**src/rtl/arith_pkg.sv**
```systemverilog
// Shared arithmetic-path definitions.
//   WIDTH_DEFAULT : default operand width for the shift-based arithmetic blocks
//   state_t       : control FSM states for the sequential shift/add engines
//   prod_w()      : full product width for a given operand width
package arith_pkg;

  localparam int WIDTH_DEFAULT = 8;

  typedef enum logic [1:0] {
    IDLE = 2'd0,
    RUN  = 2'd1,
    DONE = 2'd2
  } state_t;

  // A WIDTH x WIDTH unsigned product needs exactly twice the operand width.
  function automatic int prod_w(input int w);
    return 2 * w;
  endfunction

endpackage

```
**src/rtl/shift_add_stage.sv**
```systemverilog
// One shift-and-add iteration of the multiplier (purely combinational).
//   acc        : running partial product (2*WIDTH)
//   mcand      : multiplicand shifted to the current bit weight (2*WIDTH)
//   mplr       : remaining multiplier bits, LSB is the bit being consumed (WIDTH)
//   acc_next   : acc plus mcand when the current multiplier bit is set
//   mcand_next : mcand moved up one bit weight
//   mplr_next  : mplr with the consumed bit dropped
module shift_add_stage
  import arith_pkg::*;
#(
  parameter int WIDTH = WIDTH_DEFAULT
) (
  input  logic [prod_w(WIDTH)-1:0] acc,
  input  logic [prod_w(WIDTH)-1:0] mcand,
  input  logic [WIDTH-1:0]         mplr,
  output logic [prod_w(WIDTH)-1:0] acc_next,
  output logic [prod_w(WIDTH)-1:0] mcand_next,
  output logic [WIDTH-1:0]         mplr_next
);

  // The sum never wraps: the largest product (2^WIDTH-1)^2 fits in 2*WIDTH
  // bits, and the bit shifted out of mcand is always zero because only
  // WIDTH shifts are ever applied to a WIDTH-bit value.
  always_comb begin
    acc_next   = mplr[0] ? (acc + mcand) : acc;
    mcand_next = mcand << 1;
    mplr_next  = mplr >> 1;
  end

endmodule

```
**src/rtl/shift_multiplier.sv**
```systemverilog
// Sequential unsigned shift-and-add multiplier.
// One operand pair is captured per accepted start; one multiplier bit is
// consumed per clock, so every operation takes exactly WIDTH iterations.
//   clk          : rising-edge clock
//   rst_n        : asynchronous active-low reset
//   start        : request, accepted only when not busy (IDLE or DONE)
//   multiplicand : operand A, captured on the accepted start edge
//   multiplier   : operand B, captured on the accepted start edge
//   busy         : high while iterating
//   done         : one-cycle pulse, product refreshed in the same cycle
//   product      : A*B of the last completed operation, held until the next
module shift_multiplier
  import arith_pkg::*;
#(
  parameter int WIDTH = WIDTH_DEFAULT
) (
  input  logic                     clk,
  input  logic                     rst_n,
  input  logic                     start,
  input  logic [WIDTH-1:0]         multiplicand,
  input  logic [WIDTH-1:0]         multiplier,
  output logic                     busy,
  output logic                     done,
  output logic [prod_w(WIDTH)-1:0] product
);

  localparam int PW    = prod_w(WIDTH);
  localparam int CNT_W = (WIDTH > 1) ? $clog2(WIDTH) : 1;
  localparam logic [CNT_W-1:0] CNT_LAST = CNT_W'(WIDTH - 1);

  state_t state;
  state_t state_next;

  logic [PW-1:0]    acc;
  logic [PW-1:0]    mcand_sh;
  logic [WIDTH-1:0] mplr;
  logic [CNT_W-1:0] cnt;

  logic [PW-1:0]    acc_nx;
  logic [PW-1:0]    mcand_nx;
  logic [WIDTH-1:0] mplr_nx;

  logic accept;
  logic last_iter;
  logic busy_d;
  logic done_d;

  // A request is honoured from IDLE and also from DONE, which gives
  // back-to-back operation without a dead cycle in between.
  assign accept    = start && (state != RUN);
  assign last_iter = (state == RUN) && (cnt == CNT_LAST);

  shift_add_stage #(
    .WIDTH (WIDTH)
  ) u_stage (
    .acc        (acc),
    .mcand      (mcand_sh),
    .mplr       (mplr),
    .acc_next   (acc_nx),
    .mcand_next (mcand_nx),
    .mplr_next  (mplr_nx)
  );

  // State register; busy/done are registered from the next state so the
  // outputs carry no combinational path from start.
  always_ff @(posedge clk or negedge rst_n) begin
    if (!rst_n) begin
      state <= IDLE;
      busy  <= 1'b0;
      done  <= 1'b0;
    end else begin
      state <= state_next;
      busy  <= busy_d;
      done  <= done_d;
    end
  end

  always_comb begin
    state_next = state;
    unique case (state)
      IDLE:    if (start) state_next = RUN;
      RUN:     if (last_iter) state_next = DONE;
      DONE:    state_next = start ? RUN : IDLE;
      default: state_next = IDLE;
    endcase
  end

  always_comb begin
    busy_d = (state_next == RUN);
    done_d = (state_next == DONE);
  end

  // Datapath: operand capture, one iteration per RUN cycle, and the product
  // register which is loaded with the sum that includes the final iteration.
  always_ff @(posedge clk or negedge rst_n) begin
    if (!rst_n) begin
      acc      <= '0;
      mcand_sh <= '0;
      mplr     <= '0;
      cnt      <= '0;
      product  <= '0;
    end else if (accept) begin
      acc      <= '0;
      mcand_sh <= {{(PW - WIDTH){1'b0}}, multiplicand};
      mplr     <= multiplier;
      cnt      <= '0;
    end else if (state == RUN) begin
      acc      <= acc_nx;
      mcand_sh <= mcand_nx;
      mplr     <= mplr_nx;
      cnt      <= cnt + CNT_W'(1);
      if (last_iter) begin
        product <= acc_nx;
      end
    end
  end

endmodule

```
**config.mk**
```make
export PLATFORM = ihp-sg13g2
export DESIGN_NAME = shift_multiplier
export DESIGN_NICKNAME = d
export VERILOG_FILES = /design/src/rtl/arith_pkg.sv /design/src/rtl/shift_add_stage.sv /design/src/rtl/shift_multiplier.sv
export SDC_FILE = /design/constraint.sdc
export NUM_CORES = 1
export LEC_CHECK = 0
export ABC_CLOCK_PERIOD_IN_PS = 2800
export BUFFER_PORTS_ARGS = -buffer_cell sg13g2_buf_2
export CELL_PAD_IN_SITES_DETAIL_PLACEMENT = 1
export CELL_PAD_IN_SITES_GLOBAL_PLACEMENT = 1
export CORE_UTILIZATION = 40
export DETAILED_ROUTE_END_ITERATION = 16
export PLACE_DENSITY = 0.68
export SYNTH_ARGS = -nofsm -noshare
export SYNTH_HDL_FRONTEND = slang
export SYNTH_SLANG_ARGS = --single-unit
```
**constraint.sdc**
```tcl
create_clock -name clk -period 2.8 [get_ports clk]
set_clock_uncertainty 0.2 [all_clocks]
set_input_delay 0.14 -clock clk [delete_from_list [all_inputs] [get_ports clk]]
set_output_delay 0.14 -clock clk [all_outputs]
set_load 0.01 [all_outputs]
```
==> qor.csv, run 1 <==
stage;metric;value;unit
floorplan;die span in x;166;microns
clock_network;worst skew pair latency;0.33;ns
global_route;initial antenna violation count;0;
clock_network;Worst-path clk slew;0.04;ns
clock_network;CTS buffer count;17;
yosys;flip-flop and latch count after synthesis;61;
setup_path;CP required;2.82;ns
clock_network;CTS tree;built;
yosys;Avg Inst Size Synth;14.7;sq um
sta;Final Max Slew Viols;0;
pwr;Worst VDD drop;0.00524;V
sta;setup TNS;0;ns
sta;final setup fails;0;
global_route;first-pass GRT wire length;21500;microns
layout;ratio of cells with drive above 1 in the final layout;11.0;%
setup_path;Setup crit start kind;flip-flop;
yosys;sequential share of the synthesized area;43.4;%
global_route;vias in the first global route;3677;
clock_network;H-tree level count;4;
detailed_routing;final wirelength;12900;microns
pwr;Lkg Pwr;551;nW
floorplan;Die H;166;microns
clock_network;root buffer cell;buf_4;
yosys;Syn. warnings;1;
detailed_routing;WL/cell;24.0;microns
sta;Fmax achieved;431;MHz
setup_path;FF-to-FF setup slack;0.48;ns
yosys;Syn Nets;486;
setup_path;CP Launch Point;mcand_sh[0];
layout;Layout Utilization;46.5;%
detailed_routing;drt first pass iters;4;
layout;Register Area;2990;sq um
setup_path;CP Cell Sequence;and2_1, a221oi_1, a21oi_2, o21ai_1, a221oi_1, or4_1, a221oi_1, xnor2_1, a21oi_1, nand2b_1;
setup_path;Crit path max-delay family;compound AO/OA/AOI/OAI gates;
setup_path;CP dominant cell by count;a221oi_1;
setup_path;CP endpoint kind;flip-flop;
yosys;Post-synth top cells;70 x nand2_1, 61 x dfrbpq_1, 61 x o21ai_1;
layout;Area Overhead vs Synth;13.4;%
sta;Max-slew headroom;84.9;%
setup_path;CP Class;flip-flop to flip-flop;
global_route;GRT Overall Usage;6.49;%
clock_network;CTS Sinks;61;
run_status;status;finished, violations left;
place;Final GP Congestion;0.480;
yosys;post-synth top area cell;dfrbpq_1;
detailed_routing;vias per cell;6.23;
sta;RSZ-0062 raised after global routing;false;
detailed_routing;Detail Route Metal4 WL;92;microns
sta;Period minus WS final;2.32;ns
yosys;most common cell in the netlist;nand2_1;
setup_path;Arrival @ worst endpoint;2.34;ns
setup_path;Worst Path Max Fanout;8;
setup_path;Worst Path Buf+Inv;0;
sta;Final Hold Vio Count;0;
setup_path;highest-delay cell along the critical path;o21ai_1;
layout;antenna cells;0;
floorplan;Starting Density;41.0;%
floorplan;Die Area;27600;sq um
setup_path;FF-to-FF End;acc[14];
sta;Final Cycle Share;82.9;%
yosys;Mapped Area;6880;sq um
setup_path;R2R Path Start;mcand_sh[0];
pwr;Cell Pwr Density;457;nW/um^2
layout;area of the multi-input gates;3420;sq um
flow_run;Max-Cap Viols;0;
yosys;Syn Inst Count;467;
sta;final hold slack;0.0782;ns
setup_path;Worst Reg2Reg Path Length in Cells;10;
yosys;Synth top area share;43.4;%
floorplan;num tapcells;0;
global_route;pin count of the biggest net entering global routing;17;
sta;slew at the pin with the worst max-slew slack;0.378;ns
place;DP HPWL;9800;microns
setup_path;slowest stage delay, CP;0.26;ns
floorplan;Ports;37;
place;port bufs;36;
floorplan;row cnt;34;
yosys;Primary FF master, synth;dfrbpq_1;
hold_path;hold path endpoint;mplr[5];
detailed_routing;routed length on Metal3;6350;microns
global_route;final global-route overflow total;0;
yosys;synth top area cells;dfrbpq_1 43%, o21ai_1 8.0%, nand2_1 7.4%;
detailed_routing;Final ANT Viol Nets;0;
clock_network;post-CTS sizing;0;
clock_network;Longest Clk Path Bufs;2;
detailed_routing;# DRC;0;
detailed_routing;routed vias;3341;
detailed_routing;Detailed Route Iter0 Violations;112;
detailed_routing;Metal2 WL;6420;microns
hold_path;worst min-delay path category;flip-flop to flip-flop;
hold_path;hold path depth;2;
layout;fill count;1195;
floorplan;core box area;16800;sq um
yosys;Unique masters post-synth;33;
hold_path;hold wc startpoint;mplr[6];
run_status;failing checks;fanout limit;
sta;max-fanout violation count;1;
layout;nets@finish;554;
[cells in the final DEF, fill, tap and decap left out, types with 8 or more instances in the layout]
master,n
nand2_1,70
o21ai_1,61
dfrbpq_1,61
buf_1,38
buf_2,37
a21oi_1,32
a21o_1,24
inv_1,19
nand4_1,18
dlygate4sd3_1,18
nor2_1,17
buf_8,16
nor2b_1,14
xor2_1,14
nor3_1,13
and2_1,12
nand2b_1,11
xnor2_1,11
nand3b_1,9
nand3_1,9
a221oi_1,8
[area by class of cell]
cell class                 count  area share, %
timing repair buffer          93           11.6
sequential                    61           38.3
clock inverter                 3          0.209
multi-input combinational    346           43.8
clock buffer                  17           5.02
inverter                      16           1.12
[per-layer routing]
metal   share of wire, %  track usage (%)
Metal5                 0                0
Metal4              0.72                0
Metal3                49             11.5
Metal2                50             14.7
[worst register-to-register path, stage by stage (launching register included)]
cell and delay [ns]:
dfrbpq_1 0.24, and2_1 0.14, a221oi_1 0.24, a21oi_2 0.12, o21ai_1 0.26, a221oi_1 0.21, or4_1 0.23, a221oi_1 0.25
xnor2_1 0.16, a21oi_1 0.09, nand2b_1 0.09
[kinds of logic after synthesis]
logic type / synth area share, %
AO/OA/AOI/OAI: 18.9
XOR/XNOR: 5.27
buffers and inverters: 6.93
flip-flops: 43.4
multiplexers: 0.527
AND/OR/NAND/NOR: 25.0
[power by group]
group	internal, mW	total (mW)	switching [mW]
Sequential	1.64	1.86	0.219
Combinational	0.439	1.01	0.571
Clock	0.433	0.692	0.259
[state kept, by name, summed over array words and instances, names as in the netlist]
register  count
product      16
state         1
mplr          8
done          1
cnt           3
acc          16
mcand_sh     16
[per-stage QoR]
stage | power, mW | setup WS, ns | area (sq um) | instances
floorplan | 2.59 | 0.709 | 6880 | 467
global placement | 2.85 | 0.556 | 7110 | 498
detailed placement | 2.88 | 0.519 | 7110 | 498
CTS | 3.61 | 0.523 | 7810 | 536
global route | 3.80 | 0.317 | 7810 | 536
finish | 3.57 | 0.478 | 7810 | 536
[repair_timing]
item / in CTS / in global routing
hold endpoints to repair: 24 / 0
hold buffers: 18 / 0
setup endpoints to repair: 0 / 0
setup buffers: 0 / 0
[how the worst max path moves through the flow]
stage | to | slack, ns | cells past startpoint
finish | acc[14] | 0.48 | 10
global route | acc[14] | 0.32 | 10
CTS | acc[14] | 0.52 | 10
detailed placement | acc[14] | 0.52 | 10
global placement | acc[14] | 0.56 | 10
floorplan | acc[14] | 0.71 | 12
No activity file was read; power rests on OpenSTA's default activity.
==> run 2, diff against run 1 <==
--- a/config.mk
+++ b/config.mk
@@ -5,13 +5,14 @@
 export SDC_FILE = /design/constraint.sdc
 export NUM_CORES = 1
 export LEC_CHECK = 0
-export ABC_CLOCK_PERIOD_IN_PS = 2800
+export ABC_AREA = 1
+export ABC_CLOCK_PERIOD_IN_PS = 2150
 export BUFFER_PORTS_ARGS = -buffer_cell sg13g2_buf_2
 export CELL_PAD_IN_SITES_DETAIL_PLACEMENT = 1
 export CELL_PAD_IN_SITES_GLOBAL_PLACEMENT = 1
 export CORE_UTILIZATION = 40
 export DETAILED_ROUTE_END_ITERATION = 16
-export PLACE_DENSITY = 0.68
+export PLACE_DENSITY = 0.7
 export SYNTH_ARGS = -nofsm -noshare
 export SYNTH_HDL_FRONTEND = slang
 export SYNTH_SLANG_ARGS = --single-unit
==> constraint.sdc (replaced) <==
create_clock -name clk -period 2.15 [get_ports clk]
set_clock_uncertainty 0.2 [all_clocks]
set_input_delay 0.1075 -clock clk [delete_from_list [all_inputs] [get_ports clk]]
set_output_delay 0.1075 -clock clk [all_outputs]
set_load 0.01 [all_outputs]
==> run 2 against run 1 <==
The run still ends with fanout limit unresolved. Largest power group unchanged. Utilization rose by 3.9 points. Highest routed layer unchanged. Setup slack got worse by 0.33 ns. Via count decreased by 15%. Largest cell class is now sequential cells. Clock power grew 28%.
==> qor.csv, run 2 <==
stage;metric;value;unit
run_status;failing checks;fanout limit;
flow_run;Max-Cap Viols;0;
detailed_routing;final wirelength;11300;microns
sta;Final Max Slew Viols;0;
global_route;GRT Overall Usage;6.81;%
detailed_routing;vias per cell;5.51;
clock_network;CTS Sinks;61;
yosys;Avg Inst Size Synth;14.3;sq um
sta;setup TNS;0;ns
floorplan;Die H;156;microns
layout;nets@finish;532;
setup_path;CP required;2.17;ns
pwr;clock share of power;18.4;%
sta;final setup fails;0;
global_route;vias in the first global route;3044;
sta;slew at the pin with the worst max-slew slack;0.304;ns
sta;max-fanout violation count;1;
place;setup slack at placement;0.0958;ns
sta;Final Hold Vio Count;0;
layout;Area Overhead vs Synth;22.1;%
sta;Period minus WS final;2.00;ns
pwr;Cell Int Power;3.39;mW
sta;Max-slew headroom;87.9;%
setup_path;CP endpoint kind;flip-flop;
detailed_routing;routed vias;2832;
setup_path;Setup crit start kind;flip-flop;
yosys;sequential share of the synthesized area;51.2;%
place;Placed Instance Area;6290;sq um
yosys;most common cell in the netlist;nand2_1;
place;DP HPWL;8590;microns
yosys;synth top area cells;dfrbpq_1 51%, nand2_1 17%, o21ai_1 7.9%;
floorplan;num tapcells;0;
global_route;final global-route overflow total;0;
floorplan;core box area;14100;sq um
setup_path;CP Class;flip-flop to flip-flop;
layout;most frequent cells in the layout;133 x nand2_1, 56 x dfrbpq_1, 51 x o21ai_1;
detailed_routing;Detail Route Metal4 WL;92;microns
detailed_routing;Detailed Route Iter0 Violations;102;
pwr;Worst VDD drop;0.00748;V
sta;worst setup margin;0.147;ns
layout;Non-Filler Instances;514;
clock_network;CTS buffer count;17;
sta;final hold slack;0.0849;ns
sta;Final Cycle Share;93.2;%
layout;ratio of cells with drive above 1 in the final layout;16.3;%
global_route;pin count of the biggest net entering global routing;17;
pwr;Combinational Power Share;30.8;%
setup_path;Worst Path Max Fanout;4;
floorplan;Ports;37;
yosys;flip-flop and latch count after synthesis;61;
floorplan;Die Area;24300;sq um
detailed_routing;# DRC;0;
clock_network;worst skew pair latency;0.34;ns
layout;most common cell after layout, fill and taps aside;nand2_1;
layout;Final Instance Area;7120;sq um
setup_path;Arrival @ worst endpoint;2.02;ns
detailed_routing;Final ANT Viol Nets;0;
detailed_routing;Metal2 WL;6340;microns
run_status;status;finished, violations left;
yosys;Syn Nets;428;
global_route;first-pass GRT wire length;18700;microns
place;port bufs;36;
pwr;Cell Pwr Density;674;nW/um^2
yosys;Synth top area share;51.2;%
layout;Largest regs;acc x16, mcand_sh x16, product x16;
pwr;Flop pwr share;50.8;%
detailed_routing;drt first pass iters;4;
clock_network;Longest Clk Path Bufs;2;
detailed_routing;routed length on Metal3;4820;microns
global_route;initial antenna violation count;0;
clock_network;Worst-path clk slew;0.03;ns
hold_path;worst min-delay path category;flip-flop to flip-flop;
layout;antenna cells;0;
yosys;Unique masters post-synth;23;
yosys;Mapped Area;5830;sq um
place;dpl cells;462;
floorplan;die span in x;156;microns
yosys;Syn. warnings;1;
pwr;Psw;1.41;mW
place;Final GP Congestion;0.482;
pwr;Lkg Pwr;432;nW
yosys;Syn Inst Count;409;
detailed_routing;WL/cell;21.9;microns
sta;RSZ-0062 raised after global routing;true;
clock_network;H-tree level count;4;
yosys;post-synth top area cell;dfrbpq_1;
clock_network;root buffer cell;buf_4;
floorplan;Starting Density;41.3;%
sta;Fmax achieved;499;MHz
yosys;Primary FF master, synth;dfrbpq_1;
yosys;Post-synth top cells;135 x nand2_1, 61 x dfrbpq_1, 51 x o21ai_1;
pwr;sw frac;29.4;%
floorplan;row cnt;31;
clock_network;CTS tree;built;
run 2: worst paths after layout:
path	start	slack [ns]	depth (start not counted)	to
setup / recovery	mcand_sh[0]	0.15	22	acc[15]
hold / removal	product[11]	0.08	2	product[11]
setup reg to reg	mcand_sh[0]	0.15	22	acc[15]
hold reg to reg	product[11]	0.08	2	product[11]
max in group asynchronous	rst_n	1.04	4	mcand_sh[10]
min in group asynchronous	rst_n	0.18	2	cnt[1]
run 2: routing by layer:
metal | global-route usage [%] | share of wire (%) | vias up
Metal1 | - | - | 1558
Metal2 | 17.3 | 56 | 1246
Metal3 | 10.6 | 43 | 28
Metal4 | 0 | 0.82 | 0
Metal5 | 0 | 0 | -
run 2: layout make-up:
type | count | area (sq um)
Fill cell | 990 | 6990
Sequential cell | 61 | 3000
Multi-Input combinational cell | 296 | 2530
Timing Repair Buffer | 101 | 991
Clock buffer | 17 | 392
Inverter | 36 | 196
Clock inverter | 3 | 16.3
run 2: logic make-up (layout without fill, tap and decap cells):
family                    Yosys count  count (layout)  share of synthesized area [%]
and+or+nand+nor                   222             222                           30.6
AOI/OAI and AO/OA                  63              63                           9.83
DFF                                61              61                           51.2
buffers and inverters              52             157                           5.51
xor gates and xnor gates           10              10                           2.49
muxes                               1               1                          0.311
run 2: critical path: stages (launching register included):
cell	delay, ns
dfrbpq_2	0.20
nand2_2	0.06
o21ai_1	0.14
nand2_2	0.09
nand2_2	0.05
nand2_2	0.05
nand3_1	0.07
nand3_1	0.11
nand2_1	0.07
nand3_1	0.09
nand2_1	0.06
nand3_1	0.09
nand2_2	0.06
nand2_2	0.05
nand2_2	0.04
nand2_1	0.06
nand2_2	0.05
nand2_2	0.05
nand2_2	0.04
nand3_1	0.09
nand2_2	0.05
nand3_1	0.08
nand2_1	0.05
run 2: stage by stage:
stage	utilization, %	power (mW)
5_1_grt	50.5	5.15
3_3_place_gp	44.5	3.83
3_5_place_dp	44.5	3.89
4_1_cts	49.7	4.82
2_1_floorplan	-	3.41
6_report	50.5	4.80
run 2: timing repair:
| item | 4_1_cts | 5_1_grt |
|---|---|---|
| hold buffers | 20 | 0 |
| setup endpoints to repair | 0 | 8 |
| resized for setup | 0 | 7 |
| setup buffers | 0 | 12 |
| endpoints found under the hold margin | 35 | 0 |
run 2: power by group through the flow:
stage / Combinational [mW] / Sequential [mW] / Clock [mW]
global route: 1.69 / 2.49 / 0.967
detailed placement: 1.43 / 2.45 / 0
finish: 1.48 / 2.44 / 0.885
floorplan: 0.993 / 2.41 / 0
CTS: 1.46 / 2.44 / 0.909
global placement: 1.39 / 2.44 / 0
